==> config.mk <==
export PLATFORM = ihp-sg13g2
export DESIGN_NAME = filter_sweep_ctrl
export DESIGN_NICKNAME = d
export VERILOG_FILES = /design/src/rtl/filter_sweep_ctrl.sv
export SDC_FILE = /design/constraint.sdc
export NUM_CORES = 1
export LEC_CHECK = 0
export ABC_AREA = 1
export BUFFER_PORTS_ARGS = -buffer_cell sg13g2_buf_1
export CELL_PAD_IN_SITES_DETAIL_PLACEMENT = 0
export CELL_PAD_IN_SITES_GLOBAL_PLACEMENT = 1
export CORE_MARGIN = 30
export CORE_UTILIZATION = 43
export DETAILED_ROUTE_END_ITERATION = 8
export PLACE_DENSITY = 0.95
export RECOVER_POWER = 50
export SLEW_MARGIN = 20
export SYNTH_ARGS = -nofsm -noshare
export SYNTH_HDL_FRONTEND = slang
export SYNTH_SLANG_ARGS = --single-unit
==> constraint.sdc <==
create_clock -name clk -period 4.9 [get_ports clk]
set_input_delay 0.245 -clock clk [delete_from_list [all_inputs] [get_ports clk]]
set_output_delay 0.245 -clock clk [all_outputs]
set_load 0.03 [all_outputs]
==> src/rtl/filter_sweep_ctrl.sv <==
// filter_sweep_ctrl: steps the test-signal generator delay through a programmed
// range, fires one pulse per step, captures the signed peak of one filter
// channel over a fixed window and streams (delay, peak) to the readout.
module filter_sweep_ctrl #(
  parameter int SIZE_DELAY       = 8,
  parameter int SIZE_FILTER_DATA = 16,
  parameter int SETTLE_CYCLES    = 4,
  parameter int WINDOW_CYCLES    = 64
) (
  input  logic                               clk,
  input  logic                               reset,
  input  logic                               start,
  input  logic                               abort,
  input  logic [SIZE_DELAY-1:0]              cfg_delay_min,
  input  logic [SIZE_DELAY-1:0]              cfg_delay_max,
  input  logic [SIZE_DELAY-1:0]              cfg_delay_step,
  input  logic                               cfg_overlay,
  input  logic [2:0]                         cfg_chan_sel,
  input  logic [8*SIZE_FILTER_DATA-1:0]      filt_data,
  output logic                               test_overlay,
  output logic                               test_rate,
  output logic [SIZE_DELAY-1:0]              test_delay,
  output logic                               res_valid,
  input  logic                               res_ready,
  output logic [SIZE_DELAY-1:0]              res_delay,
  output logic signed [SIZE_FILTER_DATA-1:0] res_peak,
  output logic                               busy,
  output logic                               done
);

  localparam int CNT_MAX = (SETTLE_CYCLES > WINDOW_CYCLES) ? SETTLE_CYCLES : WINDOW_CYCLES;
  localparam int CNT_W   = $clog2(CNT_MAX + 1);
  localparam logic [CNT_W-1:0] SETTLE_LAST = CNT_W'(SETTLE_CYCLES - 1);
  localparam logic [CNT_W-1:0] WINDOW_LAST = CNT_W'(WINDOW_CYCLES - 1);

  typedef enum logic [2:0] {
    S_IDLE,
    S_ARM,
    S_FIRE,
    S_MEASURE,
    S_REPORT,
    S_DONE
  } state_t;

  state_t                               state_q, state_d;
  logic [CNT_W-1:0]                     cnt_q, cnt_d;
  logic [SIZE_DELAY-1:0]                cur_q, cur_d;
  logic [SIZE_DELAY-1:0]                max_q, max_d;
  logic [SIZE_DELAY-1:0]                step_q, step_d;
  logic [2:0]                           chan_q, chan_d;
  logic                                 ovl_q, ovl_d;
  logic [SIZE_DELAY-1:0]                delay_q, delay_d;
  logic signed [SIZE_FILTER_DATA-1:0]   peak_q, peak_d;
  logic [SIZE_DELAY-1:0]                rdelay_q, rdelay_d;
  logic signed [SIZE_FILTER_DATA-1:0]   rpeak_q, rpeak_d;

  logic signed [SIZE_FILTER_DATA-1:0]   chan_arr [8];
  logic signed [SIZE_FILTER_DATA-1:0]   sample;
  logic signed [SIZE_FILTER_DATA-1:0]   peak_upd;
  logic [SIZE_DELAY:0]                  next_sum;
  logic                                 last_step;

  // Running signed maximum; only a strictly greater sample replaces the peak.
  function automatic logic signed [SIZE_FILTER_DATA-1:0] peak_max(
    input logic signed [SIZE_FILTER_DATA-1:0] cur,
    input logic signed [SIZE_FILTER_DATA-1:0] smp
  );
    return (smp > cur) ? smp : cur;
  endfunction

  // The sweep ends when the next delay passes max or cannot be represented.
  function automatic logic sweep_last(
    input logic [SIZE_DELAY:0]   sum,
    input logic [SIZE_DELAY-1:0] dmax
  );
    return sum[SIZE_DELAY] || (sum[SIZE_DELAY-1:0] > dmax);
  endfunction

  // Unpack the eight filter channels so the selection is a plain array index.
  for (genvar k = 0; k < 8; k++) begin : g_unpack
    assign chan_arr[k] = filt_data[k*SIZE_FILTER_DATA +: SIZE_FILTER_DATA];
  end

  assign sample    = chan_arr[chan_q];
  assign peak_upd  = peak_max(peak_q, sample);
  assign next_sum  = {1'b0, cur_q} + {1'b0, step_q};
  assign last_step = sweep_last(next_sum, max_q);

  // Next-state and datapath update for the sweep sequencer.
  always_comb begin
    state_d  = state_q;
    cnt_d    = cnt_q;
    cur_d    = cur_q;
    max_d    = max_q;
    step_d   = step_q;
    chan_d   = chan_q;
    ovl_d    = ovl_q;
    delay_d  = delay_q;
    peak_d   = peak_q;
    rdelay_d = rdelay_q;
    rpeak_d  = rpeak_q;

    case (state_q)
      S_IDLE: begin
        if (start) begin
          state_d = S_ARM;
          cnt_d   = '0;
          cur_d   = cfg_delay_min;
          max_d   = cfg_delay_max;
          step_d  = (cfg_delay_step == '0) ? SIZE_DELAY'(1) : cfg_delay_step;
          chan_d  = cfg_chan_sel;
          ovl_d   = cfg_overlay;
          delay_d = cfg_delay_min;
        end
      end
      S_ARM: begin
        if (abort) begin
          state_d = S_DONE;
        end else if (cnt_q == SETTLE_LAST) begin
          state_d = S_FIRE;
        end else begin
          cnt_d = cnt_q + 1'b1;
        end
      end
      S_FIRE: begin
        if (abort) begin
          state_d = S_DONE;
        end else begin
          state_d = S_MEASURE;
          cnt_d   = '0;
          peak_d  = {1'b1, {(SIZE_FILTER_DATA-1){1'b0}}};
        end
      end
      S_MEASURE: begin
        if (abort) begin
          state_d = S_DONE;
        end else begin
          peak_d = peak_upd;
          if (cnt_q == WINDOW_LAST) begin
            state_d  = S_REPORT;
            rdelay_d = cur_q;
            rpeak_d  = peak_upd;
          end else begin
            cnt_d = cnt_q + 1'b1;
          end
        end
      end
      S_REPORT: begin
        if (abort) begin
          state_d = S_DONE;
        end else if (res_ready) begin
          if (last_step) begin
            state_d = S_DONE;
          end else begin
            state_d = S_ARM;
            cnt_d   = '0;
            cur_d   = next_sum[SIZE_DELAY-1:0];
            delay_d = next_sum[SIZE_DELAY-1:0];
          end
        end
      end
      S_DONE: begin
        state_d = S_IDLE;
      end
      default: begin
        state_d = S_IDLE;
      end
    endcase

    // Overlay is released for the done cycle and stays off while idle.
    if (state_d == S_DONE) begin
      ovl_d = 1'b0;
    end
  end

  // State and datapath registers; reset returns everything to idle with outputs cleared.
  always_ff @(posedge clk) begin
    if (!reset) begin
      state_q  <= S_IDLE;
      cnt_q    <= '0;
      cur_q    <= '0;
      max_q    <= '0;
      step_q   <= '0;
      chan_q   <= '0;
      ovl_q    <= 1'b0;
      delay_q  <= '0;
      peak_q   <= '0;
      rdelay_q <= '0;
      rpeak_q  <= '0;
    end else begin
      state_q  <= state_d;
      cnt_q    <= cnt_d;
      cur_q    <= cur_d;
      max_q    <= max_d;
      step_q   <= step_d;
      chan_q   <= chan_d;
      ovl_q    <= ovl_d;
      delay_q  <= delay_d;
      peak_q   <= peak_d;
      rdelay_q <= rdelay_d;
      rpeak_q  <= rpeak_d;
    end
  end

  assign test_overlay = ovl_q;
  assign test_delay   = delay_q;
  assign test_rate    = (state_q == S_FIRE);
  assign res_valid    = (state_q == S_REPORT);
  assign res_delay    = rdelay_q;
  assign res_peak     = rpeak_q;
  assign busy         = (state_q != S_IDLE);
  assign done         = (state_q == S_DONE);

endmodule
==> flow_metrics.py, run 1 <==
metrics = {
    "worst_setup_path": {
        "worstSetupPathDepth": 19,
        "critPathMaxFanout": 8,
        "path_delay_family": "buffers and inverters",
        "cpMostUsedCell": "buf_1",
        "critical_path_top_delay_cell": "dfrbpq_1",
        "worst-endpoint-required_ns": 5.06,
        "reg2reg_depth": 19,
        "cp_cell_sequence": "inv_4 -> buf_1 -> buf_1 -> buf_1 -> buf_1 -> a21oi_1 -> o21ai_1 -> nand3_1 -> nand2_1 -> nor2_1 -> nor4_1 -> nand4_1 -> nor3_1 -> a22oi_1 -> nand2_2 -> buf_1 -> nand2_1 -> nand2_1 -> a21oi_1",
        "cp_data_arrival_time_ns": 2.76,
        "critical_path.startpoint_type": "flop",
        "endpoint_class_of_the_critical_path": "flop",
        "worstSetupPathType": "flop to flop",
        "critPathMaxStageDelay_ns": 0.24,
        "worstPathBufferInverterCount": 6,
    },
    "run": {
        "max_cap_violations": 0,
    },
    "pwr": {
        "pwr_density_cell_nw_per_um2": 161.1,
        "power_leakage_nw": 741.0,
        "ir_drop_mv": 4.382,
    },
    "global_route": {
        "globalRouteOverflowTotal": 0,
        "grt_pass1_wl_um": 45040,
        "number_of_global_route_vias_before_repair": 6915,
        "grt_max_degree": 17,
        "initial_antenna_violation_count": 0,
        "global_route.usage.total_pct": 8.150,
    },
    "placed_design": {
        "postPlaceCellArea_sq_um": 12720,
        "buffer_ports.inserted": 197,
        "gp_congestion": 0.6161,
        "pre_cts_ws_ns": 2.349,
        "post-dp-hpwl_um": 24870,
    },
    "synth": {
        "ys_seq_elements": 78,
        "synthesis.instances": 887,
        "synth.avg_cell_area_sq_um": 12.22,
        "commonest_cells_in_the_synthesized_netlist": "127 x nand2_1, 122 x a21oi_1, 106 x inv_1, 101 x nand3_1, 78 x dfrbpq_1",
        "yosys_warnings": 1,
        "netlist_area_sq_um": 10840,
        "yosysMostFrequentCell": "nand2_1",
        "synth-seq-area-share_pct": 35.25,
        "synth_top_cells_by_area": "dfrbpq_1 35%, a21oi_1 10%, nand2_1 8.5%",
        "synth_top_area_cell": "dfrbpq_1",
        "synthDominantCellAreaShare_pct": 35.25,
        "synth.distinct_cells": 30,
        "postSynth.topFlopCell": "dfrbpq_1",
    },
    "timing": {
        "worst_clock_skew_ns": 0.01418,
        "max_slew.worst_pin.slew_ns": 0.3397,
        "rsz0062_at_grt": "no",
        "finalMaxSlewViolations": 0,
        "slew_headroom_pct": 86.45,
        "report.final.hold_viol_count": 0,
        "fanout_violations": 1,
        "totalNegativeSetupSlack_ns": 0,
        "finalWorstSetupSlack_ns": 2.295,
        "max_clock_freq_mhz": 383.9,
        "post-route-min-period_ns": 2.605,
        "fin_crit_sh_pct": 53.15,
        "setup_viols_final": 0,
    },
    "drt": {
        "firstDrtPassIters": 4,
        "metal4_wire_len_um": 501,
        "drtIter0Drc": 303,
        "dr_wl_metal3_um": 15410,
        "num_vias": 6459,
        "wl_um": 29470,
        "drtAntennaViolNets": 0,
        "route.detailed.drc": 0,
        "avgViaCountPerCell": 5.383,
        "wl_metal2_um": 13560,
        "wl_per_cell_um": 24.56,
    },
    "run_status": {
        "status": "finished with violations",
        "failed_checks": "max-fanout violations",
    },
    "final_layout": {
        "finish.net_count": 1361,
        "final_design_area_no_fill_sq_um": 13480,
        "diodes": 0,
        "post_route_cells_drive_above_1_share_pct": 4.583,
        "post-route-util_pct": 54.89,
        "areaGrowthSynthToFinish_pct": 24.32,
        "fillerInstances": 1495,
    },
    "die": {
        "floorplan.die_area_sq_um": 47860,
        "row_count": 41,
        "design.portCount": 198,
        "core_area_sq_um": 24550,
        "die_y_um": 218.8,
        "dieWidth_um": 218.8,
        "well_tap_count": 0,
        "effective_utilization_at_floorplan_pct": 44.15,
    },
    "clock_tree": {
        "clk_pin_slew_worst_setup_hold_paths_ns": 0.03,
        "maximum_root_to_sink_buffer_count": 2,
        "clock_sink_count": 78,
        "clock_tree.htree_level_count": 4,
        "clock-root-buffer": "buf_8",
        "cts_setup_buffers": 0,
        "cts.hold.buffers_added": 0,
        "worstSkewPairLatency_ns": 0.30,
        "cts-buffers-inserted": 17,
        "post_cts_resize_count": 0,
        "cts_tree": "built",
    },
    "hold_path": {
        "hold_depth": 3,
        "min_path_type": "primary input to flop",
    },
}
==> cells in the final DEF, fill, tap and decap left out, drive strengths merged <==
cell type	n
buf	286
nand2	155
a21oi	124
inv	111
nand3	101
dfrbpq	78
tiehi	78
o21ai	77
nand2b	66
nor2	62
nand4	12
nor2b	8
xnor2	8
xor2	8
nor3	7
nand3b	5
a22oi	5
nor4	5
and2	3
a21o	1
==> through the flow <==
step | hold WS, ns | std cells | total power (W)
floorplan | 0.2801 | 964 | 0.001353
global placement | 0.2911 | 1181 | 0.001458
detailed placement | 0.2931 | 1181 | 0.001467
CTS | 0.09055 | 1200 | 0.002177
global route | 0.08843 | 1200 | 0.002276
finish | 0.1122 | 1200 | 0.002171
==> power by group <==
group	switching [W]	internal [W]
logic	0.000346	0.000183
clock network	0.000213	0.000489
registers	0.0000256	0.000913
==> logic make-up (layout without fill, tap and decap cells) <==
kind of cell,after synthesis,count (layout),synth area share (%)
and+or+nand+nor,424,424,33.48
AOI/OAI and AO/OA,207,207,17.54
buffers and inverters,161,397,11.52
DFF,78,78,35.25
xor gates and xnor gates,16,16,2.143
other,1,78,0.06696
==> sequential cells by signal, indices dropped and copies added (netlist names) <==
signal,cells
test_overlay,1
max_q,8
res_peak,16
chan_q,3
cnt_q,7
step_q,8
res_delay,8
state_q,3
test_delay,8
peak_q,16
==> metal layers <==
layer	vias up	part of all wire, %	global-route usage (%)
Metal5	-	0	0
Metal4	0	1.7	0.08171
Metal3	87	52	15.30
Metal2	2859	46	17.36
Metal1	3513	-	-
==> tightest hold or removal path, stage by stage <==
cell	delay [ns]
buf_1	0.05
inv_1	0.03
a21oi_1	0.05
==> path summary, 6_finish.rpt <==
kind / startpoint / slack (ns) / to
worst max-delay path: chan_q[0]$_SDFFE_PN0P_ / 2.30 / res_peak[8]$_SDFFE_PN0P_
worst min-delay path: cfg_delay_max[2] / 0.11 / max_q[2]$_SDFFE_PN0P_
worst max register to register: chan_q[0]$_SDFFE_PN0P_ / 2.30 / res_peak[8]$_SDFFE_PN0P_
worst min register to register: max_q[6]$_SDFFE_PN0P_ / 0.30 / max_q[6]$_SDFFE_PN0P_
==> area by class of cell <==
type | instances | area [sq um] | share of cell area, %
clock inverter | 2 | 10.89 | 0.08079
tie | 78 | 566.1 | 4.201
clock buffer | 17 | 749.3 | 5.561
inverter | 109 | 613.3 | 4.551
sequential | 78 | 3821 | 28.36
multi-input combinational | 647 | 5763 | 42.76
timing repair buffer | 269 | 1952 | 14.49
(Power assumes the default switching activity.)
==> run 2: changes to the inputs <==
--- a/config.mk
+++ b/config.mk
@@ -10,9 +10,9 @@
 export CELL_PAD_IN_SITES_DETAIL_PLACEMENT = 0
 export CELL_PAD_IN_SITES_GLOBAL_PLACEMENT = 1
 export CORE_MARGIN = 30
-export CORE_UTILIZATION = 43
+export CORE_UTILIZATION = 36
 export DETAILED_ROUTE_END_ITERATION = 8
-export PLACE_DENSITY = 0.95
+export PLACE_DENSITY = 0.89
 export RECOVER_POWER = 50
 export SLEW_MARGIN = 20
 export SYNTH_ARGS = -nofsm -noshare
==> constraint.sdc (replaced) <==
create_clock -name clk -period 2.3 [get_ports clk]
set_input_delay 0.115 -clock clk [delete_from_list [all_inputs] [get_ports clk]]
set_output_delay 0.115 -clock clk [all_outputs]
set_load 0.03 [all_outputs]
==> run 2 against run 1 <==
The run still ends with max-fanout violations unresolved. First-iteration DRC count shrank 6.9%. Sequential share of layout area shrank 0.81 points. Utilization shrank 7.8 points. Clock skew shrank 0.0087 ns. Global-route usage shrank 0.86 points. Cell count grew 2.8%. Die area grew 14%. Fmax grew 26%. Hold slack lost 0.085 ns. Clock-buffer cell count is the same. Power grew 120%. Worst setup slack lost 2.1 ns.
==> flow_metrics.py, run 2 (synthesis gave the netlist of run 1 again) <==
metrics = {
    "run_status": {
        "status": "finished with violations",
        "failed_checks": "max-fanout violations",
    },
    "timing": {
        "finalMaxSlewViolations": 0,
        "totalNegativeSetupSlack_ns": 0,
        "setup_viols_final": 0,
        "report.final.hold_viol_count": 0,
        "post-route-min-period_ns": 2.059,
        "fin_crit_sh_pct": 89.53,
        "max_slew.worst_pin.slew_ns": 0.3547,
        "worst_clock_skew_ns": 0.005510,
        "rsz0062_at_grt": "no",
        "slew_headroom_pct": 85.85,
        "fanout_violations": 1,
        "max_clock_freq_mhz": 485.6,
    },
    "pwr": {
        "power_leakage_nw": 1022,
        "pwr_density_cell_nw_per_um2": 337.8,
        "ir_drop_mv": 9.910,
    },
    "global_route": {
        "grt.busiest_layer": "Metal2",
        "use_metal3_pct": 11.75,
        "globalRouteOverflowTotal": 0,
        "global_route.usage.total_pct": 7.294,
        "number_of_global_route_vias_before_repair": 6786,
        "global_route.usage.metal2_pct": 17.86,
        "grt_max_degree": 17,
        "initial_antenna_violation_count": 0,
        "grt_pass1_wl_um": 45300,
        "grt_metal4_use_pct": 0.2236,
    },
    "die": {
        "design.portCount": 198,
        "effective_utilization_at_floorplan_pct": 36.77,
        "well_tap_count": 0,
        "core_area_sq_um": 29470,
        "dieWidth_um": 233.5,
        "floorplan.die_area_sq_um": 54530,
        "die_y_um": 233.5,
        "row_count": 45,
    },
    "clock_tree": {
        "cts_tree": "built",
        "clock_tree.htree_level_count": 4,
        "maximum_root_to_sink_buffer_count": 2,
        "clock-root-buffer": "buf_8",
        "clk_pin_slew_worst_setup_hold_paths_ns": 0.03,
        "worstSkewPairLatency_ns": 0.29,
        "clock_sink_count": 78,
        "cts-buffers-inserted": 17,
    },
    "worst_setup_path": {
        "critical_path_top_delay_cell": "dfrbpq_2",
        "cpMostUsedCell": "nand2_1",
        "path_delay_family": "simple AND/OR/NAND/NOR gates",
        "cp_cell_sequence": "inv_8 -> buf_1 -> buf_1 -> a21oi_1 -> o21ai_1 -> nand3_1 -> nand2_2 -> nor2_1 -> nor2_1 -> nand2_1 -> nand2_1 -> nand2_1 -> nand2_1 -> nand2_1 -> nand2_1 -> nand2_1 -> nand2_1 -> nand2_1 -> nand2_1 -> nand2_2 -> buf_1 -> nand3_1 -> nand3_1 -> a21oi_1",
        "worstPathBufferInverterCount": 4,
        "critical_path.startpoint_type": "flop",
        "cp_data_arrival_time_ns": 2.23,
        "endpoint_class_of_the_critical_path": "flop",
        "critPathMaxFanout": 8,
        "worstSetupPathType": "flop to flop",
        "worst-endpoint-required_ns": 2.47,
        "critPathMaxStageDelay_ns": 0.24,
    },
    "final_layout": {
        "final_design_area_no_fill_sq_um": 13880,
        "mostFrequentLayoutCell": "buf_1",
        "layoutNonFillerInstCount": 1233,
        "layout.cells.most_common_list": "273 x buf_1, 127 x nand2_1, 122 x a21oi_1",
        "areaGrowthSynthToFinish_pct": 28.06,
        "fillerInstances": 1900,
        "finish.net_count": 1394,
        "diodes": 0,
        "post_route_cells_drive_above_1_share_pct": 6.164,
    },
    "hold_path": {
        "min_path_type": "primary input to flop",
    },
    "drt": {
        "wl_per_cell_um": 24.40,
        "num_vias": 6579,
        "drtAntennaViolNets": 0,
        "drtIter0Drc": 282,
        "avgViaCountPerCell": 5.336,
        "route.detailed.drc": 0,
        "wl_um": 30080,
        "firstDrtPassIters": 4,
    },
    "placed_design": {
        "postPlaceCellArea_sq_um": 12860,
        "gp_congestion": 0.5928,
        "post-dp-hpwl_um": 25600,
        "buffer_ports.inserted": 197,
        "placed_cells_incl_taps": 1195,
    },
    "run": {
        "max_cap_violations": 0,
    },
}
## run 2: final cells by class
type	instances	area, sq um	share of cell area [%]
clock inverter	2	10.89	0.07843
sequential	78	3823	27.54
multi-input combinational	647	5770	41.57
clock buffer	17	749.3	5.399
inverter	109	613.3	4.418
timing repair buffer	302	2348	16.91
tie	78	566.1	4.078
## run 2: worst paths after layout
kind                          startpoint                endpoint  slack (ns)  depth (start not counted)
setup / recovery  chan_q[2]$_SDFFE_PN0P_  peak_q[0]$_SDFFE_PN0P_        0.24                         24
hold / removal          cfg_delay_max[6]   max_q[6]$_SDFFE_PN0P_        0.03                          3
setup reg to reg  chan_q[2]$_SDFFE_PN0P_  peak_q[0]$_SDFFE_PN0P_        0.24                         24
hold reg to reg   peak_q[7]$_SDFFE_PN0P_  peak_q[7]$_SDFFE_PN0P_        0.31                          2
## run 2: metrics by stage
stage / util (%) / hold slack [ns] / power (W) / setup slack (ns)
after CTS: 46.77 / 0.003953 / 0.004685 / 0.08672
final: 47.09 / 0.02728 / 0.004689 / 0.2407
after floorplan: - / 0.2145 / 0.002881 / 0.4316
after global placement: 43.64 / 0.2798 / 0.003136 / 0.06888
after global routing: 47.09 / 0.01466 / 0.004923 / 0.003924
after detailed placement: 43.64 / 0.2811 / 0.003152 / 0.1015
## run 2: where the power goes
group / switching (W) / total, W / internal [W]
Sequential: 0.0000535 / 0.00200 / 0.00195
Combinational: 0.000745 / 0.00119 / 0.000442
Clock: 0.000459 / 0.00150 / 0.00104
## run 2: worst reg2reg max path: stages, from the launching register on
cell and delay [ns]:
dfrbpq_2 0.24, inv_8 0.05, buf_1 0.12, buf_1 0.11
a21oi_1 0.07, o21ai_1 0.07, nand3_1 0.06, nand2_2 0.10
nor2_1 0.11, nor2_1 0.05, nand2_1 0.04, nand2_1 0.04
nand2_1 0.03, nand2_1 0.05, nand2_1 0.04, nand2_1 0.05
nand2_1 0.04, nand2_1 0.05, nand2_1 0.04, nand2_1 0.06
nand2_2 0.06, buf_1 0.15, nand3_1 0.17, nand3_1 0.08
a21oi_1 0.06
## run 2: timing repair
| action | 4_1_cts | 5_1_grt |
|---|---|---|
| setup endpoints to repair | 0 | 39 |
| hold endpoints to repair | 10 | 0 |
| hold buffers | 10 | 0 |
| resized for setup | 0 | 9 |
| setup buffers | 0 | 9 |
## run 2: per-layer routing
| layer | routed length, um | part of all wire [%] |
|---|---|---|
| Metal3 | 13350 | 44 |
| Metal4 | 639 | 2.1 |
| Metal5 | 0 | 0 |
| Metal2 | 16100 | 54 |
==> run 3: changes to the inputs <==
--- a/config.mk
+++ b/config.mk
@@ -6,12 +6,12 @@
 export NUM_CORES = 1
 export LEC_CHECK = 0
 export ABC_AREA = 1
-export BUFFER_PORTS_ARGS = -buffer_cell sg13g2_buf_1
 export CELL_PAD_IN_SITES_DETAIL_PLACEMENT = 0
 export CELL_PAD_IN_SITES_GLOBAL_PLACEMENT = 1
 export CORE_MARGIN = 30
-export CORE_UTILIZATION = 36
+export CORE_UTILIZATION = 43
 export DETAILED_ROUTE_END_ITERATION = 8
+export DONT_BUFFER_PORTS = 1
 export PLACE_DENSITY = 0.89
 export RECOVER_POWER = 50
 export SLEW_MARGIN = 20
==> run 3 against run 2 <==
The run still ends with max-fanout violations unresolved. Fmax is 0.31% lower. Clock-buffer cell count stayed put. Critical path type unchanged. Power is 1.6% lower. Final area is 8.6% lower. Largest power group unchanged.
==> flow_metrics.py, run 3 (synthesis gave the netlist of run 1 again) <==
metrics = {
    "drt": {
        "firstDrtPassIters": 4,
        "wl_um": 28780,
        "num_vias": 5956,
        "drtAntennaViolNets": 0,
        "route.detailed.drc": 0,
        "avgViaCountPerCell": 5.705,
        "drtIter0Drc": 278,
        "wl_per_cell_um": 27.57,
    },
    "run_status": {
        "status": "finished with violations",
        "failed_checks": "max-fanout violations",
    },
    "worst_setup_path": {
        "endpoint_class_of_the_critical_path": "flop",
        "worstSetupPathType": "flop to flop",
        "critPathMaxFanout": 8,
        "setup.worst_path.end": "test_delay[1]$_SDFFE_PN0P_",
        "r2r_start": "test_delay[1]$_SDFFE_PN0P_",
        "launch_point_of_the_critical_path": "test_delay[1]$_SDFFE_PN0P_",
        "worst-endpoint-required_ns": 2.47,
        "ff2ff_setup_slack_ns": 0.23,
        "reg2reg_depth": 23,
        "crit-reg2reg-capture": "test_delay[1]$_SDFFE_PN0P_",
        "critical_path.startpoint_type": "flop",
        "cp_data_arrival_time_ns": 2.23,
    },
    "timing": {
        "report.final.hold_viol_count": 0,
        "totalNegativeSetupSlack_ns": 0,
        "post-route-min-period_ns": 2.066,
        "whs_ns": 0.01963,
        "max_slew.worst_pin.slew_ns": 0.4648,
        "max_clock_freq_mhz": 484.1,
        "fin_crit_sh_pct": 89.81,
        "finalMaxSlewViolations": 0,
        "rsz0062_at_grt": "no",
        "worst_clock_skew_ns": 0.004697,
        "setup_viols_final": 0,
        "slew_headroom_pct": 81.46,
        "fanout_violations": 1,
    },
    "placed_design": {
        "gp_congestion": 0.6095,
        "post-dp-hpwl_um": 23380,
        "buffer_ports.inserted": 0,
    },
    "clock_tree": {
        "cts_tree": "built",
        "clock_sink_count": 78,
        "clock-root-buffer": "buf_8",
        "worstSkewPairLatency_ns": 0.30,
        "maximum_root_to_sink_buffer_count": 2,
        "clock_tree.htree_level_count": 4,
        "clk_pin_slew_worst_setup_hold_paths_ns": 0.03,
        "cts-buffers-inserted": 17,
    },
    "run": {
        "max_cap_violations": 0,
    },
    "final_layout": {
        "total_area_of_sequential_cells_sq_um": 3823,
        "post_route_cells_drive_above_1_share_pct": 6.992,
        "finish.net_count": 1205,
        "diodes": 0,
        "layout.cells.most_common_list": "127 x nand2_1, 122 x a21oi_1, 108 x inv_1",
        "mostFrequentLayoutCell": "nand2_1",
        "areaGrowthSynthToFinish_pct": 17.07,
        "fillerInstances": 1495,
        "multiInputGateArea_sq_um": 5763,
    },
    "global_route": {
        "grt_pass1_wl_um": 41740,
        "number_of_global_route_vias_before_repair": 6034,
        "global_route.usage.total_pct": 7.789,
        "globalRouteOverflowTotal": 0,
        "initial_antenna_violation_count": 0,
        "grt_max_degree": 43,
    },
    "pwr": {
        "pwr_density_cell_nw_per_um2": 363.7,
        "ir_drop_mv": 7.590,
        "power_leakage_nw": 796.5,
    },
    "die": {
        "design.portCount": 198,
        "well_tap_count": 0,
        "effective_utilization_at_floorplan_pct": 44.15,
        "die_y_um": 218.8,
        "core_area_sq_um": 24550,
        "floorplan.die_area_sq_um": 47860,
        "dieWidth_um": 218.8,
        "row_count": 41,
    },
    "hold_path": {
        "min_path_type": "primary input to flop",
    },
}
run 3: cell types whose count changed in the layout (fill, tap and decap cells not counted), sizes merged:
cell,previous run,this run
dlygate4sd3,10,27
buf,309,103
run 3: cell type report:
cell class | count | area share (%)
Sequential cell | 78 | 30.13
Clock inverter | 2 | 0.08579
Multi-Input combinational cell | 647 | 45.41
Inverter | 109 | 4.833
Clock buffer | 17 | 5.905
Tie cell | 78 | 4.461
Timing Repair Buffer | 113 | 9.179
run 3: through the flow:
stage               utilization [%]  instance area (sq um)  setup WS, ns  total power (W)  instances
floorplan                         -                  11400        0.4316         0.002881        964
CTS                           51.32                  12600        0.1047         0.004611       1033
global placement              46.43                  11400        0.2002         0.003053        987
global route                  51.69                  12690      0.002372         0.004826       1044
detailed placement            46.43                  11400        0.1327         0.003063        987
finish                        51.69                  12690        0.2343         0.004615       1044
run 3: layer usage:
| layer | vias up | track usage (%) | routed length (um) |
|---|---|---|---|
| Metal3 | 75 | 13.83 | 14500 |
| Metal4 | 0 | 0 | 408 |
| Metal1 | 3191 | - | - |
| Metal2 | 2690 | 17.68 | 13870 |
| Metal5 | - | 0 | 0 |
run 3: critical path: stages (launching register included):
cell and delay, ns:
dfrbpq_1 0.21, xor2_1 0.16, nand2b_1 0.08, o21ai_1 0.08, nand2_2 0.07, o21ai_1 0.09, nand2_2 0.09, nand2_2 0.04
nand2_2 0.06, nand2_2 0.05, nand2_2 0.05, nand2_2 0.05, xnor2_1 0.14, nand2_1 0.07, nand2_1 0.05, nand2_1 0.05
nand2_1 0.04, nand2_2 0.05, nand2_2 0.06, nand2_2 0.11, buf_2 0.15, nor2_1 0.07, a21oi_1 0.04, nor2_1 0.07
run 3: timing repair:
action	CTS	global route
hold buffers	27	0
setup buffers	0	5
gates resized for setup	0	6
setup endpoints to repair	0	41
hold endpoints to repair	47	0
run 3: worst min path at each step:
stage / from / end / slack [ns] / cells past startpoint
6_report: cfg_delay_min[6] / test_delay[6]$_SDFFE_PN0P_ / 0.02 / 4
2_1_floorplan: cfg_delay_max[2] / max_q[2]$_SDFFE_PN0P_ / 0.21 / 2
5_1_grt: cfg_delay_min[6] / test_delay[6]$_SDFFE_PN0P_ / 0.009 / 4
3_5_place_dp: cfg_delay_max[7] / max_q[7]$_SDFFE_PN0P_ / 0.22 / 2
3_3_place_gp: cfg_delay_max[7] / max_q[7]$_SDFFE_PN0P_ / 0.22 / 2
4_1_cts: cfg_delay_min[6] / test_delay[6]$_SDFFE_PN0P_ / 0.0003 / 4
run 3: power breakdown:
part / switching [W] / internal, W
Sequential: 0.0000618 / 0.00195
Clock: 0.000447 / 0.00104
Combinational: 0.000706 / 0.000411
